### config.mk
export PLATFORM = ihp-sg13g2
export DESIGN_NAME = lcd_bus_arbiter
export DESIGN_NICKNAME = d
export VERILOG_FILES = /design/src/rtl/lcd_pkg.sv /design/src/rtl/lcd_rr_arbiter.sv /design/src/rtl/lcd_bus_arbiter.sv
export SDC_FILE = /design/constraint.sdc
export NUM_CORES = 1
export LEC_CHECK = 0
export BUFFER_PORTS_ARGS = -buffer_cell sg13g2_buf_1
export CAP_MARGIN = 20
export CORE_MARGIN = 20
export CORE_UTILIZATION = 40
export CTS_CLUSTER_SIZE = 6
export DETAILED_ROUTE_END_ITERATION = 16
export PLACE_DENSITY_LB_ADDON = 0.12
export SLEW_MARGIN = 20
export SYNTH_ARGS = -nofsm -noshare
export SYNTH_HDL_FRONTEND = slang
export SYNTH_SLANG_ARGS = --single-unit
### constraint.sdc
create_clock -name clk -period 3.2 [get_ports clk]
set_input_delay 0.16 -clock clk [delete_from_list [all_inputs] [get_ports clk]]
set_output_delay 0.16 -clock clk [all_outputs]
set_load 0.1 [all_outputs]
### src/rtl/lcd_pkg.sv
// Shared definitions for the character-LCD bus arbiter.
//   - lcd_state_e : strobe/arbitration FSM states
//   - LCD_* command constants used by the power-on sequence and wait selection
//   - DEF_T_* default timing values (clk cycles at 20 MHz)
//   - is_long_cmd(): selects the long execution wait for clear/home commands
//   - init_cmd()   : power-on command table (used only when LCD_INIT_EN is defined)
package lcd_pkg;

  typedef enum logic [2:0] {
    StIdle,
    StGrant,
    StLoad,
    StSetup,
    StEpulse,
    StHold,
    StWait,
    StInitWait
  } lcd_state_e;

  localparam logic [7:0] LCD_CLEAR      = 8'h01;
  localparam logic [7:0] LCD_HOME       = 8'h02;
  localparam logic [7:0] LCD_FUNC_8B2L  = 8'h38;
  localparam logic [7:0] LCD_DISP_ON    = 8'h0C;
  localparam logic [7:0] LCD_ENTRY_INC  = 8'h06;

  localparam int unsigned DEF_T_SETUP      = 2;
  localparam int unsigned DEF_T_EPW        = 10;
  localparam int unsigned DEF_T_HOLD       = 2;
  localparam int unsigned DEF_T_WAIT_SHORT = 800;
  localparam int unsigned DEF_T_WAIT_LONG  = 32800;
  localparam int unsigned DEF_CNT_W        = 16;

  // Power-on delay: 15 ms at 20 MHz, needs its own wider counter.
  localparam int unsigned INIT_WAIT_CYCLES = 300000;
  localparam int unsigned INIT_CNT_W       = 19;

  // Clear (0x01) and home (0x02/0x03, bit 0 is don't-care) take ~1.64 ms to execute.
  function automatic logic is_long_cmd(input logic rs, input logic [7:0] db);
    return !rs && ((db == LCD_CLEAR) || (db == LCD_HOME) || (db == 8'h03));
  endfunction

  function automatic logic [7:0] init_cmd(input logic [1:0] idx);
    logic [7:0] cmd;
    case (idx)
      2'd0:    cmd = LCD_FUNC_8B2L;
      2'd1:    cmd = LCD_DISP_ON;
      2'd2:    cmd = LCD_ENTRY_INC;
      default: cmd = LCD_CLEAR;
    endcase
    return cmd;
  endfunction

endpackage

### src/rtl/lcd_rr_arbiter.sv
// Round-robin requester selection for the LCD bus.
// Ports:
//   clk, rst      : clock, synchronous active-high reset (pointer -> 0)
//   req           : per-requester request bits
//   advance       : pulse when the current holder releases the bus
//   advance_from  : index of the releasing holder; pointer moves to advance_from+1 (wrapping)
//   any           : at least one request is pending
//   pick          : first requesting index at or after the pointer (wrapping)
module lcd_rr_arbiter
  import lcd_pkg::*;
#(
  parameter int unsigned NREQ  = 2,
  parameter int unsigned IDX_W = (NREQ > 1) ? $clog2(NREQ) : 1
) (
  input  logic             clk,
  input  logic             rst,
  input  logic [NREQ-1:0]  req,
  input  logic             advance,
  input  logic [IDX_W-1:0] advance_from,
  output logic             any,
  output logic [IDX_W-1:0] pick
);

  logic [IDX_W-1:0] ptr_q;

  always_comb begin
    any  = 1'b0;
    pick = '0;
    for (int i = 0; i < int'(NREQ); i++) begin
      automatic int j = int'(ptr_q) + i;
      logic [IDX_W-1:0] jj;
      if (j >= int'(NREQ)) j = j - int'(NREQ);
      jj = IDX_W'(j);
      if (!any && req[jj]) begin
        any  = 1'b1;
        pick = jj;
      end
    end
  end

  always_ff @(posedge clk) begin
    if (rst) begin
      ptr_q <= '0;
    end else if (advance) begin
      ptr_q <= (advance_from == IDX_W'(NREQ - 1)) ? '0 : advance_from + 1'b1;
    end
  end

endmodule

### src/rtl/lcd_bus_arbiter.sv
// Shares one character-LCD write bus between NREQ message generators. The bus is granted
// round-robin per message and each byte is strobed onto the LCD with setup/E-pulse/hold
// timing, followed by the controller's execution wait.
// Ports:
//   clk, rst   : clock, synchronous active-high reset
//   req        : per-requester message request (held until the last byte is accepted)
//   gnt        : one-hot registered grant
//   in_valid, in_rs, in_data (8 bits per requester), in_last : per-requester byte stream
//   in_ready   : one-cycle accept pulse for the granted requester's current byte
//   lcd_e, lcd_rs, lcd_rw, lcd_db : LCD pins (write only, lcd_rw tied low)
//   busy       : high whenever the FSM is not idle
// Build option: define LCD_INIT_EN to run the LCD power-on command sequence after reset.
module lcd_bus_arbiter
  import lcd_pkg::*;
#(
  parameter int unsigned NREQ         = 2,
  parameter int unsigned T_SETUP      = DEF_T_SETUP,
  parameter int unsigned T_EPW        = DEF_T_EPW,
  parameter int unsigned T_HOLD       = DEF_T_HOLD,
  parameter int unsigned T_WAIT_SHORT = DEF_T_WAIT_SHORT,
  parameter int unsigned T_WAIT_LONG  = DEF_T_WAIT_LONG,
  parameter int unsigned CNT_W        = DEF_CNT_W
) (
  input  logic              clk,
  input  logic              rst,
  input  logic [NREQ-1:0]   req,
  output logic [NREQ-1:0]   gnt,
  input  logic [NREQ-1:0]   in_valid,
  input  logic [NREQ-1:0]   in_rs,
  input  logic [8*NREQ-1:0] in_data,
  input  logic [NREQ-1:0]   in_last,
  output logic              in_ready,
  output logic              lcd_e,
  output logic              lcd_rs,
  output logic              lcd_rw,
  output logic [7:0]        lcd_db,
  output logic              busy
);

  localparam int unsigned IDX_W = (NREQ > 1) ? $clog2(NREQ) : 1;

  lcd_state_e       state_q;
  logic [CNT_W-1:0] cnt_q;
  logic [IDX_W-1:0] g_q;
  logic             last_q;
  logic             arb_any;
  logic [IDX_W-1:0] arb_pick;
  logic             rel_grant;

`ifdef LCD_INIT_EN
  logic [INIT_CNT_W-1:0] init_cnt_q;
  logic [1:0]            init_idx_q;
  logic                  init_active_q;
`endif

  assign lcd_rw = 1'b0;

  // Holder gives up the bus: idle with no byte pending and req dropped, or the end of the
  // post-write wait of its last byte (or of any byte once req has been dropped mid-message).
  always_comb begin
    rel_grant = 1'b0;
    if (state_q == StGrant) begin
      rel_grant = !in_valid[g_q] && !req[g_q];
    end else if (state_q == StWait && cnt_q == '0) begin
      rel_grant = last_q || !req[g_q];
    end
`ifdef LCD_INIT_EN
    if (init_active_q) rel_grant = 1'b0;
`endif
  end

  lcd_rr_arbiter #(
    .NREQ  (NREQ),
    .IDX_W (IDX_W)
  ) u_rr_arbiter (
    .clk          (clk),
    .rst          (rst),
    .req          (req),
    .advance      (rel_grant),
    .advance_from (g_q),
    .any          (arb_any),
    .pick         (arb_pick)
  );

  always_ff @(posedge clk) begin
    if (rst) begin
`ifdef LCD_INIT_EN
      state_q       <= StInitWait;
      busy          <= 1'b1;
      init_cnt_q    <= INIT_CNT_W'(INIT_WAIT_CYCLES - 1);
      init_idx_q    <= '0;
      init_active_q <= 1'b1;
`else
      state_q       <= StIdle;
      busy          <= 1'b0;
`endif
      gnt      <= '0;
      in_ready <= 1'b0;
      lcd_e    <= 1'b0;
      lcd_rs   <= 1'b0;
      lcd_db   <= '0;
      g_q      <= '0;
      last_q   <= 1'b0;
      cnt_q    <= '0;
    end else begin
      in_ready <= 1'b0;
      case (state_q)
        StIdle: begin
          if (arb_any) begin
            g_q           <= arb_pick;
            gnt           <= '0;
            gnt[arb_pick] <= 1'b1;
            busy          <= 1'b1;
            state_q       <= StGrant;
          end
        end
        StGrant: begin
          if (in_valid[g_q]) begin
            in_ready <= 1'b1;
            state_q  <= StLoad;
          end else if (rel_grant) begin
            gnt     <= '0;
            busy    <= 1'b0;
            state_q <= StIdle;
          end
        end
        // in_ready is high this cycle, so the byte is taken on the edge that leaves LOAD.
        StLoad: begin
          lcd_db  <= in_data[{g_q, 3'b000} +: 8];
          lcd_rs  <= in_rs[g_q];
          last_q  <= in_last[g_q];
          cnt_q   <= CNT_W'(T_SETUP - 1);
          state_q <= StSetup;
        end
        StSetup: begin
          if (cnt_q == '0) begin
            lcd_e   <= 1'b1;
            cnt_q   <= CNT_W'(T_EPW - 1);
            state_q <= StEpulse;
          end else begin
            cnt_q <= cnt_q - 1'b1;
          end
        end
        StEpulse: begin
          if (cnt_q == '0) begin
            lcd_e   <= 1'b0;
            cnt_q   <= CNT_W'(T_HOLD - 1);
            state_q <= StHold;
          end else begin
            cnt_q <= cnt_q - 1'b1;
          end
        end
        StHold: begin
          if (cnt_q == '0) begin
            cnt_q   <= is_long_cmd(lcd_rs, lcd_db) ? CNT_W'(T_WAIT_LONG - 1)
                                                   : CNT_W'(T_WAIT_SHORT - 1);
            state_q <= StWait;
          end else begin
            cnt_q <= cnt_q - 1'b1;
          end
        end
        StWait: begin
          if (cnt_q != '0) begin
            cnt_q <= cnt_q - 1'b1;
          end else begin
`ifdef LCD_INIT_EN
            if (init_active_q) begin
              if (init_idx_q == 2'd3) begin
                init_active_q <= 1'b0;
                busy          <= 1'b0;
                state_q       <= StIdle;
              end else begin
                init_idx_q <= init_idx_q + 1'b1;
                lcd_db     <= init_cmd(init_idx_q + 1'b1);
                lcd_rs     <= 1'b0;
                cnt_q      <= CNT_W'(T_SETUP - 1);
                state_q    <= StSetup;
              end
            end else
`endif
            if (rel_grant) begin
              gnt     <= '0;
              busy    <= 1'b0;
              state_q <= StIdle;
            end else begin
              state_q <= StGrant;
            end
          end
        end
`ifdef LCD_INIT_EN
        StInitWait: begin
          if (init_cnt_q == '0) begin
            lcd_db  <= init_cmd(2'd0);
            lcd_rs  <= 1'b0;
            cnt_q   <= CNT_W'(T_SETUP - 1);
            state_q <= StSetup;
          end else begin
            init_cnt_q <= init_cnt_q - 1'b1;
          end
        end
`endif
        default: state_q <= StIdle;
      endcase
    end
  end

endmodule
* Word level (Yosys, flattened, before mapping) *
Index checks and enable logic that the tools add are counted.

operators by class
  add/sub/neg operators = 5
  $lt $le $gt $ge = 7
  equal/unequal tests = 17
  shift-type cells = 1
  multiplexer cells = 52
  bitwise operators = 1
  reduce and logical (&&, ||, !) cells = 24

operator list
  cell                     number
  $mux W16                 5
  $pmux W16 S5             1
  $mux W1                  30
  $mux W3                  7
  $pmux W3 S7              1
  $eq A8 B2 Y1 const B     2
  $logic_not A16 Y1        1
  $reduce_bool A16 Y1      1
  $shiftx A16 B5 Y8        1
  $sub A16 B1 Y16 const B  1
  $ne A2 B2 Y1 const B     6
  $eq A3 B3 Y1 const B     3
  $eq A8 B1 Y1 const B     1
  $lt A1 B2 Y1 const B     4
  $mux W2                  4
  $eq A3 B2 Y1 const B     2
  $pmux W2 S3              1
  $reduce_and A6 Y1        1
  $logic_and A1 B1 Y1      5
  $reduce_bool A5 Y1       1
  $logic_not A1 Y1         4
  $reduce_and A2 Y1        2
  $reduce_and A4 Y1        1
  $eq A3 B1 Y1 const B     1
  other kinds (18)         21

word-level totals
  register bits = 36
  bits of input ports = 26
  output and inout bits = 15
  logic and storage cells = 118

* Longest topological paths before layout *
Gate-level depths: netlist (run 1).

  depth in word-level cells = 14
  gate-level depth with buffers = 8
  mapped depth without buffers = 6

* Modules after synthesis *
Synthesis (run 1) repeated with hierarchy kept, for this count alone.

second synthesis, totals
  cells, all modules = 286
  area total of the unflattened synthesis = 4238.2 µm²

modules (own cells, without submodules)
  module           times used  cells each  area each (µm²)  seq. area each (µm²)
  lcd_bus_arbiter  1           278         4122.1           1714.6
  lcd_rr_arbiter   1           8           116.1            49.0

* Least setup slack after synthesis (run 1) *
No wires, ideal clock.

  kind = reg-to-reg
  start point = register cnt_q[0]
  end point = register cnt_q[10]
  setup time = 127 ps
  data arrival time = 1170 ps
  required time = 3073 ps
  path slack = 1903 ps
  stages on the path, launching flop included = 7
  buffers on the path = 0
  period minus slack after synthesis = 1297 ps
  cells stage by stage = dfrbpq_1 -> nor3_2 -> nand4_1 -> o21ai_1 -> a21oi_2 -> and3_1 -> nor3_2

between the ends
  cells in the longest elaborated chain, start to end = 3
  elaborated cells between the ends (all ways) = 10
  those cells by class = add/sub (1); eq/ne (1); mux (5); reduce/logical (3)

RTL lines
  item                                               line                    text
  start, declared                                    lcd_bus_arbiter.sv:43   logic [CNT_W-1:0] cnt_q;
  start signal, assigned                             lcd_bus_arbiter.sv:132  cnt_q <= CNT_W'(T_SETUP - 1);
  start signal, assigned                             lcd_bus_arbiter.sv:138  cnt_q <= CNT_W'(T_EPW - 1);
  start signal, assigned                             lcd_bus_arbiter.sv:141  cnt_q <= cnt_q - 1'b1;
  $sub A16 B1 Y16 (tied with other cells)            n/a
  $mux W16 (tied with other cells)                   lcd_bus_arbiter.sv:163  if (cnt_q != '0) begin
  $pmux W16 S5 or $reduce_and A2 Y1 (tied branches)  n/a

Several ways; a longest one is shown, not always the timed one. The select of a mux whose other input is x is not followed.
A chain may end at the register's enable or synchronous reset.

* Worst setup path in the final report (run 1) *
  start point = register cnt_q[8]
  end point = register cnt_q[6]

between the ends
  cells in the longest elaborated chain, start to end = 3
  elaborated cells between the ends (all ways) = 8
  those cells by class = eq/ne (1); mux (4); reduce/logical (3)

RTL lines
  item                                                      line                    text
  $logic_not A16 Y1 or $reduce_bool A16 Y1 (tied branches)  n/a
  $mux W16 (tied with other cells)                          lcd_bus_arbiter.sv:154  if (cnt_q == '0) begin
  $pmux W16 S5 or $reduce_and A2 Y1 (tied branches)         n/a

Several ways; a longest one is shown, not always the timed one.

==> reports/results.ini, run 1 <==
[power_and_ir_drop]
power_frac_seq=0.445
p_per_area_nw_per_um2=350
p_comb_frac=0.427
p_switching_uw=652
p_clk_frac=0.128
vdd_drop_max_uv=2420
p_leak_nw=331
p_int_mw=1.06
p_sw_frac=0.382

[final_layout]
antenna_cells=0
finalInstanceArea_um2=4890
nNetsFinal=414
ff_latch_area_um2=1760
syn_to_final_growth_pct=16.9
final_cell_mix=59 x buf_1, 40 x a21oi_1, 38 x o21ai_1, 36 x dfrbpq_1, 36 x tiehi
num-fill-cells=635
drive_gt1_frac=0.0462
multiInputGateArea_um2=2210
final_common_cell=buf_1

[placed_design]
place_congestion=0.470
io_buffers=39
placed_cell_area_um2=4730
dp_hpwl_mm=6.66

[status]
status=finished, final reports clean

[die]
core_um2=10000
rows=26
chipHeight_um=142
taps=0
die_area_um2=20200
pin_count=41
initial_utilization=0.418
die_w_um=142

[grt]
track_usage=0.0601
grt_first_pass_wirelength_mm=13.5
antenna_found_initial=0
grt_pass1_vias=2313
grt_util_metal4=0
grt_use_metal3=0.0961
grt_max_degree=9
grt_overflow_total=0
grt_busiest_layer=Metal2
grtUsagemetal2=0.151

[routing]
drt_iter0_drc=67
wire_per_inst_um=21.7
drc=0
wl_mm=8.46
postRouteAntennaNets=0
via_per_inst=5.90
drt-pass1-iter-count=4
dr_total_vias=2300

[synthesis]
yosys_warnings=1
ys_seq_area_frac=0.422
synth_flop_cell=dfrbpq_1
synth.distinct_cells=34
syn_area_um2=4180
ys_ff_latch=36
post_synth.cell_area_avg_um2=13.9
synth_cells=300

[job]
cap_violations=0

[critical_path]
start_kind=flop
path_cells=nor4_1 -> and4_1 -> a21oi_1 -> o21ai_1 -> buf_1 -> o21ai_1 -> a21oi_1
crit_path_start=cnt_q[8]
end_kind=flop
crit_required_ns=3.29
r2r-start=cnt_q[8]
critPathMaxFanout=7
r2r_end=cnt_q[6]
path_buf_inv=1
path_class=flop to flop
reg2reg_slack_ns=1.61
slowest_stage=and4_1
cp_top_family=simple AND/OR/NAND/NOR gates
r2r_cells=7
cpPeakStageDelay_ns=0.32
worst_ep_arrival_time_ns=1.69

[cts]
cts_tree=done
clk_pin_slew_ns=0.04
cts-root-buf=buf_4
cts_buffer_depth=2
cts_num_sinks=36
hold_buffers=0
clock_latency_ns=0.23
ctsResizeCount=0
cts_setup_buffers=0
htree_levels=3
numCtsBuffers=9

[timing]
rsz0062_at_grt=no
setup_viol=0
fin_skew_ns=0.00774
final_max_slew_viol_count=0
fmax_ghz=0.628
fin_crit_sh=0.498
fanout_violations=0
fin_crit_ns=1.59
hold_viol=0
worst_pin_slew_ns=0.437
relSlewSlack=0.826
setup_tns_ns=0

[hold_path]
holdPathEnd=cnt_q[10]
hold_path.class=input port to flop
whs_path_depth=2
min_from=rst

==> cell usage after synthesis (all sizes together) (4+ instances only) <==
cell type	number	area share
dfrbpq	36	0.42
nor3	15	0.036
nor2	32	0.057
nand2	24	0.043
nor4	6	0.021
a21oi	41	0.090
buf	17	0.031
nand2b	15	0.033
a221oi	7	0.024
and2	13	0.028
a22oi	6	0.016
or2	7	0.016
inv	12	0.016
o21ai	38	0.082
nand3	6	0.013
nor2b	4	0.0087
==> worst register-to-register path, stage by stage (launching register included) <==
cell and delay [ns]:
dfrbpq_1 0.20, nor4_1 0.22, and4_1 0.32, a21oi_1 0.12, o21ai_1 0.22, buf_1 0.20, o21ai_1 0.09, a21oi_1 0.08
==> metrics by stage <==
step | hold slack (ns) | total power [mW] | worst slack, ns | utilization | cells
2_1_floorplan | 0.282 | 1.34 | 1.90 | - | 335
3_3_place_gp | 0.299 | 1.49 | 1.60 | 0.473 | 377
3_5_place_dp | 0.302 | 1.48 | 1.59 | 0.473 | 377
4_1_cts | 0.130 | 1.71 | 1.57 | 0.489 | 390
5_1_grt | 0.125 | 1.81 | 1.43 | 0.489 | 390
6_report | 0.135 | 1.71 | 1.61 | 0.489 | 390
==> final cells by class <==
type	count	area share
flip-flops and latches	36	0.361
clock inverters	4	0.00446
tie cells	37	0.0550
inverters	12	0.0134
clock buffers	9	0.0267
multi-input cells	233	0.452
repair buffers	59	0.0876
==> registers in the layout (all words and copies together), names as in the netlist <==
| signal | flops |
|---|---|
| busy | 1 |
| cnt_q | 16 |
| g_q | 1 |
| gnt | 2 |
| in_ready | 1 |
| last_q | 1 |
| lcd_db | 8 |
| lcd_e | 1 |
| lcd_rs | 1 |
| state_q | 3 |
| u_rr_arbiter.ptr_q | 1 |
==> cell families after synthesis <==
group / synth area share
simple gates: 0.290
compound gates: 0.219
flops: 0.422
buf+inv: 0.0464
xor+xnor: 0.0104
mux: 0.00868
other cells: 0.00347
==> power groups by stage <==
stage          clock network, mW  registers (mW)  logic (mW)
2_1_floorplan                  0           0.850       0.488
3_3_place_gp                   0           0.767       0.718
3_5_place_dp                   0           0.770       0.715
4_1_cts                    0.230           0.761       0.719
5_1_grt                    0.250           0.768       0.792
6_report                   0.218           0.761       0.731
==> routing by layer <==
metal | routed length (um) | up-vias
Metal3 | 3810 | 42
Metal4 | 231 | 6
Metal5 | 52 | -
Metal2 | 4370 | 1036
Metal1 | - | 1216
==> worst max-delay path by stage <==
| stage | cells after the start | end |
|---|---|---|
| global placement | 7 | cnt_q[6] |
| CTS | 7 | cnt_q[4] |
| floorplan | 6 | cnt_q[10] |
| detailed placement | 7 | cnt_q[4] |
| global route | 7 | cnt_q[5] |
| finish | 7 | cnt_q[6] |
Power figures use the tool's default switching activity.
==> run 2: changes to the inputs <==
Clock period 3.2 ns to 1.5 ns, I/O delays scaled along.
==> run 2 against run 1 <==
Effect of this change:
- clock power increased by 110%
- total power increased by 120%
- largest power group is now combinational logic
- worst hold slack got worse by 0.044 ns
- combinational power increased by 130%
- sequential share of layout area decreased by 1.1 points
- largest cell class unchanged
- clock-buffer cell count unchanged
- setup slack got worse by 1.5 ns
- first-iteration DRC count increased by 33%
==> reports/results.ini, run 2 (synthesized netlist as in run 1, its figures left out) <==
[job]
cap_violations=0  ; unchanged

[critical_path]
crit_top_cell=buf_1
r2r_cells=8  ; +1
crit_required_ns=1.60  ; -1.69 ns
r2r-start=cnt_q[3]
path_cells=nor4_2 -> and4_1 -> buf_1 -> nand2_2 -> buf_1 -> a21o_1 -> nand3b_1 -> nor2_1
critPathMaxFanout=6  ; -1
cpPeakStageDelay_ns=0.24  ; -0.08 ns
reg2reg_slack_ns=0.1  ; -1.51 ns
r2r_end=cnt_q[7]
path_buf_inv=2  ; +1
end_kind=flop
slowest_stage=and4_1
start_kind=flop
worst_ep_arrival_time_ns=1.50  ; -0.19 ns
cp_top_family=simple AND/OR/NAND/NOR gates
path_class=flop to flop

[timing]
fin_crit_ns=1.40  ; -0.192 ns
fmax_ghz=0.714  ; +14%
holdWs_ns=0.0906  ; -0.0442 ns
fanout_violations=0  ; unchanged
hold_viol=0  ; unchanged
relSlewSlack=0.827  ; +0.00122
setup_tns_ns=0  ; unchanged
fin_ws_ns=0.0987  ; -1.51 ns
final_max_slew_viol_count=0  ; unchanged
fin_skew_ns=0.0102  ; +0.00247 ns
setup_viol=0  ; unchanged
rsz0062_at_grt=no
fin_crit_sh=0.934  ; +0.436
worst_pin_slew_ns=0.434  ; -0.00305 ns

[grt]
grt_overflow_total=0  ; unchanged
antenna_found_initial=0  ; unchanged
track_usage=0.0625  ; +0.00243
grt_max_degree=9  ; unchanged
grt_first_pass_wirelength_mm=14.1  ; +4.3%
grt_pass1_vias=2391  ; +3.4%

[status]
status=finished, final reports clean

[hold_path]
hold_path.class=input port to flop
min_from=rst
holdPathEnd=cnt_q[10]
whs_path_depth=2  ; unchanged

[die]
chipHeight_um=142  ; unchanged
rows=26  ; unchanged
taps=0  ; unchanged
die_area_um2=20200  ; unchanged
pin_count=41  ; unchanged
die_w_um=142  ; unchanged
initial_utilization=0.418  ; unchanged
core_um2=10000  ; unchanged

[placed_design]
placed_cell_area_um2=4850  ; +2.4%
post-place-cells=392  ; +4.0%
io_buffers=39  ; unchanged
place_congestion=0.471  ; +0.11%
dp_hpwl_mm=7.00  ; +5.1%
place_ws_ns=0.0901  ; -1.50 ns

[final_layout]
top_register=cnt_q
final_common_cell=buf_1
finalInstanceArea_um2=5040  ; +3.2%
largest_reg_flops=16  ; unchanged
drive_gt1_frac=0.0562  ; +0.0101
antenna_cells=0  ; unchanged
num-fill-cells=643  ; +1.3%
reg_top3=cnt_q x16, lcd_db x8, state_q x3
multiInputGateArea_um2=2220  ; +0.49%
final_cell_mix=74 x buf_1, 40 x a21oi_1, 38 x o21ai_1, 36 x dfrbpq_1, 36 x tiehi
final_cells=409  ; +4.9%
nNetsFinal=433  ; +4.6%
syn_to_final_growth_pct=20.6
ff_latch_area_um2=1760  ; unchanged

[cts]
htree_levels=3  ; unchanged
hold_buffers=0  ; unchanged
cts_tree=done
clk_pin_slew_ns=0.05  ; about the same
cts-root-buf=buf_4
cts_num_sinks=36  ; unchanged
cts_buffer_depth=2  ; unchanged
clock_latency_ns=0.23  ; about the same
numCtsBuffers=9  ; unchanged

[routing]
via_per_inst=5.59  ; -5.2%
drc=0  ; unchanged
drt_iter0_drc=89  ; +33%
dr_total_vias=2287  ; -0.57%
drt-pass1-iter-count=4  ; unchanged
wire_per_inst_um=21.5  ; -0.89%
wl_mm=8.79  ; +3.9%
postRouteAntennaNets=0  ; unchanged

[power_and_ir_drop]
p_leak_nw=319  ; -3.4%
vdd_drop_max_uv=4610  ; +91%
p_per_area_nw_per_um2=748  ; +110%

[run 2: changes by cell type in the layout (fill, tap and decap cells not counted)]
cell,change
buf_1,+15
buf_2,+4
nor4_1,-1
nor4_2,+1
[run 2: worst max-delay path by stage]
stage,from,endpoint,slack [ns],depth (start not counted)
after global placement,cnt_q[8],cnt_q[4],0.11,7
after CTS,cnt_q[8],cnt_q[5],0.08,7
after global routing,cnt_q[4],cnt_q[5],0.01,8
after detailed placement,cnt_q[10],cnt_q[6],0.09,7
after floorplan,cnt_q[0],cnt_q[10],0.20,6
final,cnt_q[3],cnt_q[7],0.1,8
[run 2: what timing repair did]
action                                  4_1_cts  5_1_grt
resized for setup                             0        2
setup buffers                                 0        4
endpoints found under the setup margin        0       10
hold endpoints to repair                      0        0
[run 2: area by class of cell]
type,instances,share of cell area
Multi-Input combinational cell,233,0.440
Sequential cell,36,0.350
Timing Repair Buffer,78,0.114
Tie cell,37,0.0533
Clock buffer,9,0.0259
Inverter,12,0.0130
Clock inverter,4,0.00432
[run 2: where the power goes]
group	total (mW)	internal, mW	switching (mW)
combinational	1.69	0.589	1.10
sequential	1.62	1.53	0.0875
clock	0.465	0.228	0.236
[run 2: metrics by stage]
stage / util / total power [mW]
floorplan: - / 2.85
global placement: 0.485 / 3.23
detailed placement: 0.485 / 3.25
CTS: 0.500 / 3.73
global route: 0.504 / 4.02
finish: 0.504 / 3.77
[run 2: worst register-to-register path, stage by stage (launching register included)]
cell and delay (ns):
dfrbpq_1 0.20, nor4_2 0.20, and4_1 0.24, buf_1 0.15, nand2_2 0.12, buf_1 0.11, a21o_1 0.12, nand3b_1 0.09
nor2_1 0.06
[run 2: routing by layer]
metal / wire length, um / part of all wire / track usage / up-vias
Metal3: 3850 / 0.44 / 0.102 / 25
Metal5: 26 / 0.0030 / 0 / -
Metal1: - / - / - / 1255
Metal2: 4760 / 0.54 / 0.154 / 1004
Metal4: 153 / 0.017 / 0 / 3
==> run 3: changes to the inputs <==
Settings changed: CORE_UTILIZATION 40 to 56.
==> run 3 against run 2 <==
Effect of this change:
- via count is 1.0% higher
- clock power hardly changed
- worst hold slack worse by 0.055 ns
- fmax hardly changed
- clock-buffer cell count stayed put
==> reports/results.ini, run 3 (synthesized netlist as in run 1, its figures left out) <==
[final_layout]
syn_to_final_growth_pct=19.1
finalInstanceArea_um2=4980  ; -1.2%
ff_latch_area_um2=1760  ; unchanged
final_cell_mix=65 x buf_1, 40 x a21oi_1, 38 x o21ai_1, 36 x dfrbpq_1, 36 x tiehi
multiInputGateArea_um2=2230  ; +0.57%
final_common_cell=buf_1
nNetsFinal=423  ; -2.3%
top_register=cnt_q
reg_top3=cnt_q x16, lcd_db x8, state_q x3
drive_gt1_frac=0.0627  ; +0.00642
largest_reg_flops=16  ; unchanged
antenna_cells=0  ; unchanged
num-fill-cells=386  ; -40%

[routing]
drt-pass1-iter-count=4  ; unchanged
via_per_inst=5.79  ; +3.6%
drt_iter0_drc=79  ; -11%
dr_total_vias=2311  ; +1.0%
drc=0  ; unchanged
wire_per_inst_um=20.8  ; -3.3%
postRouteAntennaNets=0  ; unchanged
wl_mm=8.29  ; -5.7%

[critical_path]
worst_ep_arrival_time_ns=1.48  ; -0.02 ns
path_class=flop to flop
start_kind=flop
critPathMaxFanout=6  ; unchanged
end_kind=flop
crit_required_ns=1.58  ; -0.02 ns

[grt]
grt_pass1_vias=2235  ; -6.5%
antenna_found_initial=0  ; unchanged
track_usage=0.0744  ; +0.0119
grt_max_degree=9  ; unchanged
grt_overflow_total=0  ; unchanged
grt_first_pass_wirelength_mm=13.3  ; -5.6%

[die]
die_w_um=126  ; -11%
pin_count=41  ; unchanged
taps=0  ; unchanged
die_area_um2=16000  ; -21%
core_um2=7150  ; -29%
rows=22  ; -15%
chipHeight_um=126  ; -11%
initial_utilization=0.585  ; +0.167

[timing]
worst_pin_slew_ns=0.429  ; -0.00495 ns
fin_crit_ns=1.40  ; +0.00126 ns
setup_tns_ns=0  ; unchanged
rsz0062_at_grt=no
final_max_slew_viol_count=0  ; unchanged
setup_viol=0  ; unchanged
fin_skew_ns=0.00651  ; -0.00370 ns
fmax_ghz=0.713  ; about the same
relSlewSlack=0.829  ; +0.00197
hold_viol=0  ; unchanged
fin_crit_sh=0.935  ; about the same
fanout_violations=0  ; unchanged

[cts]
cts_tree=done
clk_pin_slew_ns=0.04  ; about the same
htree_levels=3  ; unchanged
cts_num_sinks=36  ; unchanged
clock_latency_ns=0.23  ; about the same
cts-root-buf=buf_4
hold_buffers=0  ; unchanged
numCtsBuffers=9  ; unchanged
cts_buffer_depth=2  ; unchanged

[power_and_ir_drop]
p_sw_frac=0.383  ; +0.00552
p_int_mw=2.32  ; -1.2%
vdd_drop_max_uv=7870  ; +71%
p_leak_nw=151  ; -53%
power_frac_seq=0.431  ; +0.002
p_switching_mw=1.44  ; +1.1%
p_clk_frac=0.123  ; about the same
p_comb_frac=0.446  ; -0.002
p_per_area_nw_per_um2=755  ; +0.92%

[placed_design]
dp_hpwl_mm=6.66  ; -4.8%
io_buffers=39  ; unchanged
placed_cell_area_um2=4790  ; -1.2%
place_congestion=0.521  ; +11%

[status]
status=finished, final reports clean

[job]
cap_violations=0  ; unchanged

[hold_path]
hold_path.class=input port to flop

[run 3: critical path: stages (launching register included)]
cell and delay [ns]:
dfrbpq_1 0.22, nor4_2 0.22, nand4_1 0.22, o21ai_1 0.21
a21oi_2 0.18, a221oi_1 0.19
[run 3: per-stage QoR]
stage | setup slack [ns] | hold WS [ns] | total power, mW | utilization | instances
floorplan | 0.203 | 0.199 | 2.85 | - | 335
global placement | 0.0980 | 0.273 | 3.18 | 0.670 | 384
detailed placement | 0.0573 | 0.275 | 3.21 | 0.670 | 384
CTS | 0.0429 | 0.0325 | 3.68 | 0.691 | 397
global route | 0.00155 | 0.0338 | 3.96 | 0.697 | 399
finish | 0.0975 | 0.0358 | 3.76 | 0.697 | 399
[run 3: power by group through the flow]
stage,logic [mW],registers (mW),clock network (mW)
floorplan,1.04,1.81,0
global placement,1.55,1.63,0
detailed placement,1.58,1.64,0
CTS,1.59,1.62,0.470
global route,1.82,1.64,0.506
finish,1.68,1.62,0.462
[run 3: final cells by class]
class / instances / area share
multi-input combinational: 233 / 0.448
sequential: 36 / 0.354
timing repair buffer: 68 / 0.100
tie: 37 / 0.0539
clock buffer: 9 / 0.0262
inverter: 12 / 0.0131
clock inverter: 4 / 0.00437
[run 3: worst paths after layout]
path / from / end / slack (ns) / cells past startpoint
worst max-delay path: cnt_q[3] / cnt_q[13] / 0.1 / 5
worst min-delay path: rst / lcd_db[1] / 0.04 / 2
worst min register to register: busy / busy / 0.31 / 2
worst max register to register: cnt_q[3] / cnt_q[13] / 0.1 / 5
[run 3: repair_timing]
action | CTS | global route
setup buffers | 0 | 2
setup endpoints to repair | 0 | 13
resized for setup | 0 | 5
[run 3: metal layers]
| metal | routed length (um) | GRT usage | up-vias | share of wire |
|---|---|---|---|---|
| Metal1 | - | - | 1233 | - |
| Metal2 | 4450 | 0.195 | 1003 | 0.54 |
| Metal3 | 3600 | 0.113 | 73 | 0.43 |
| Metal4 | 233 | 0 | 2 | 0.028 |
| Metal5 | 5 | 0 | - | 0.00060 |
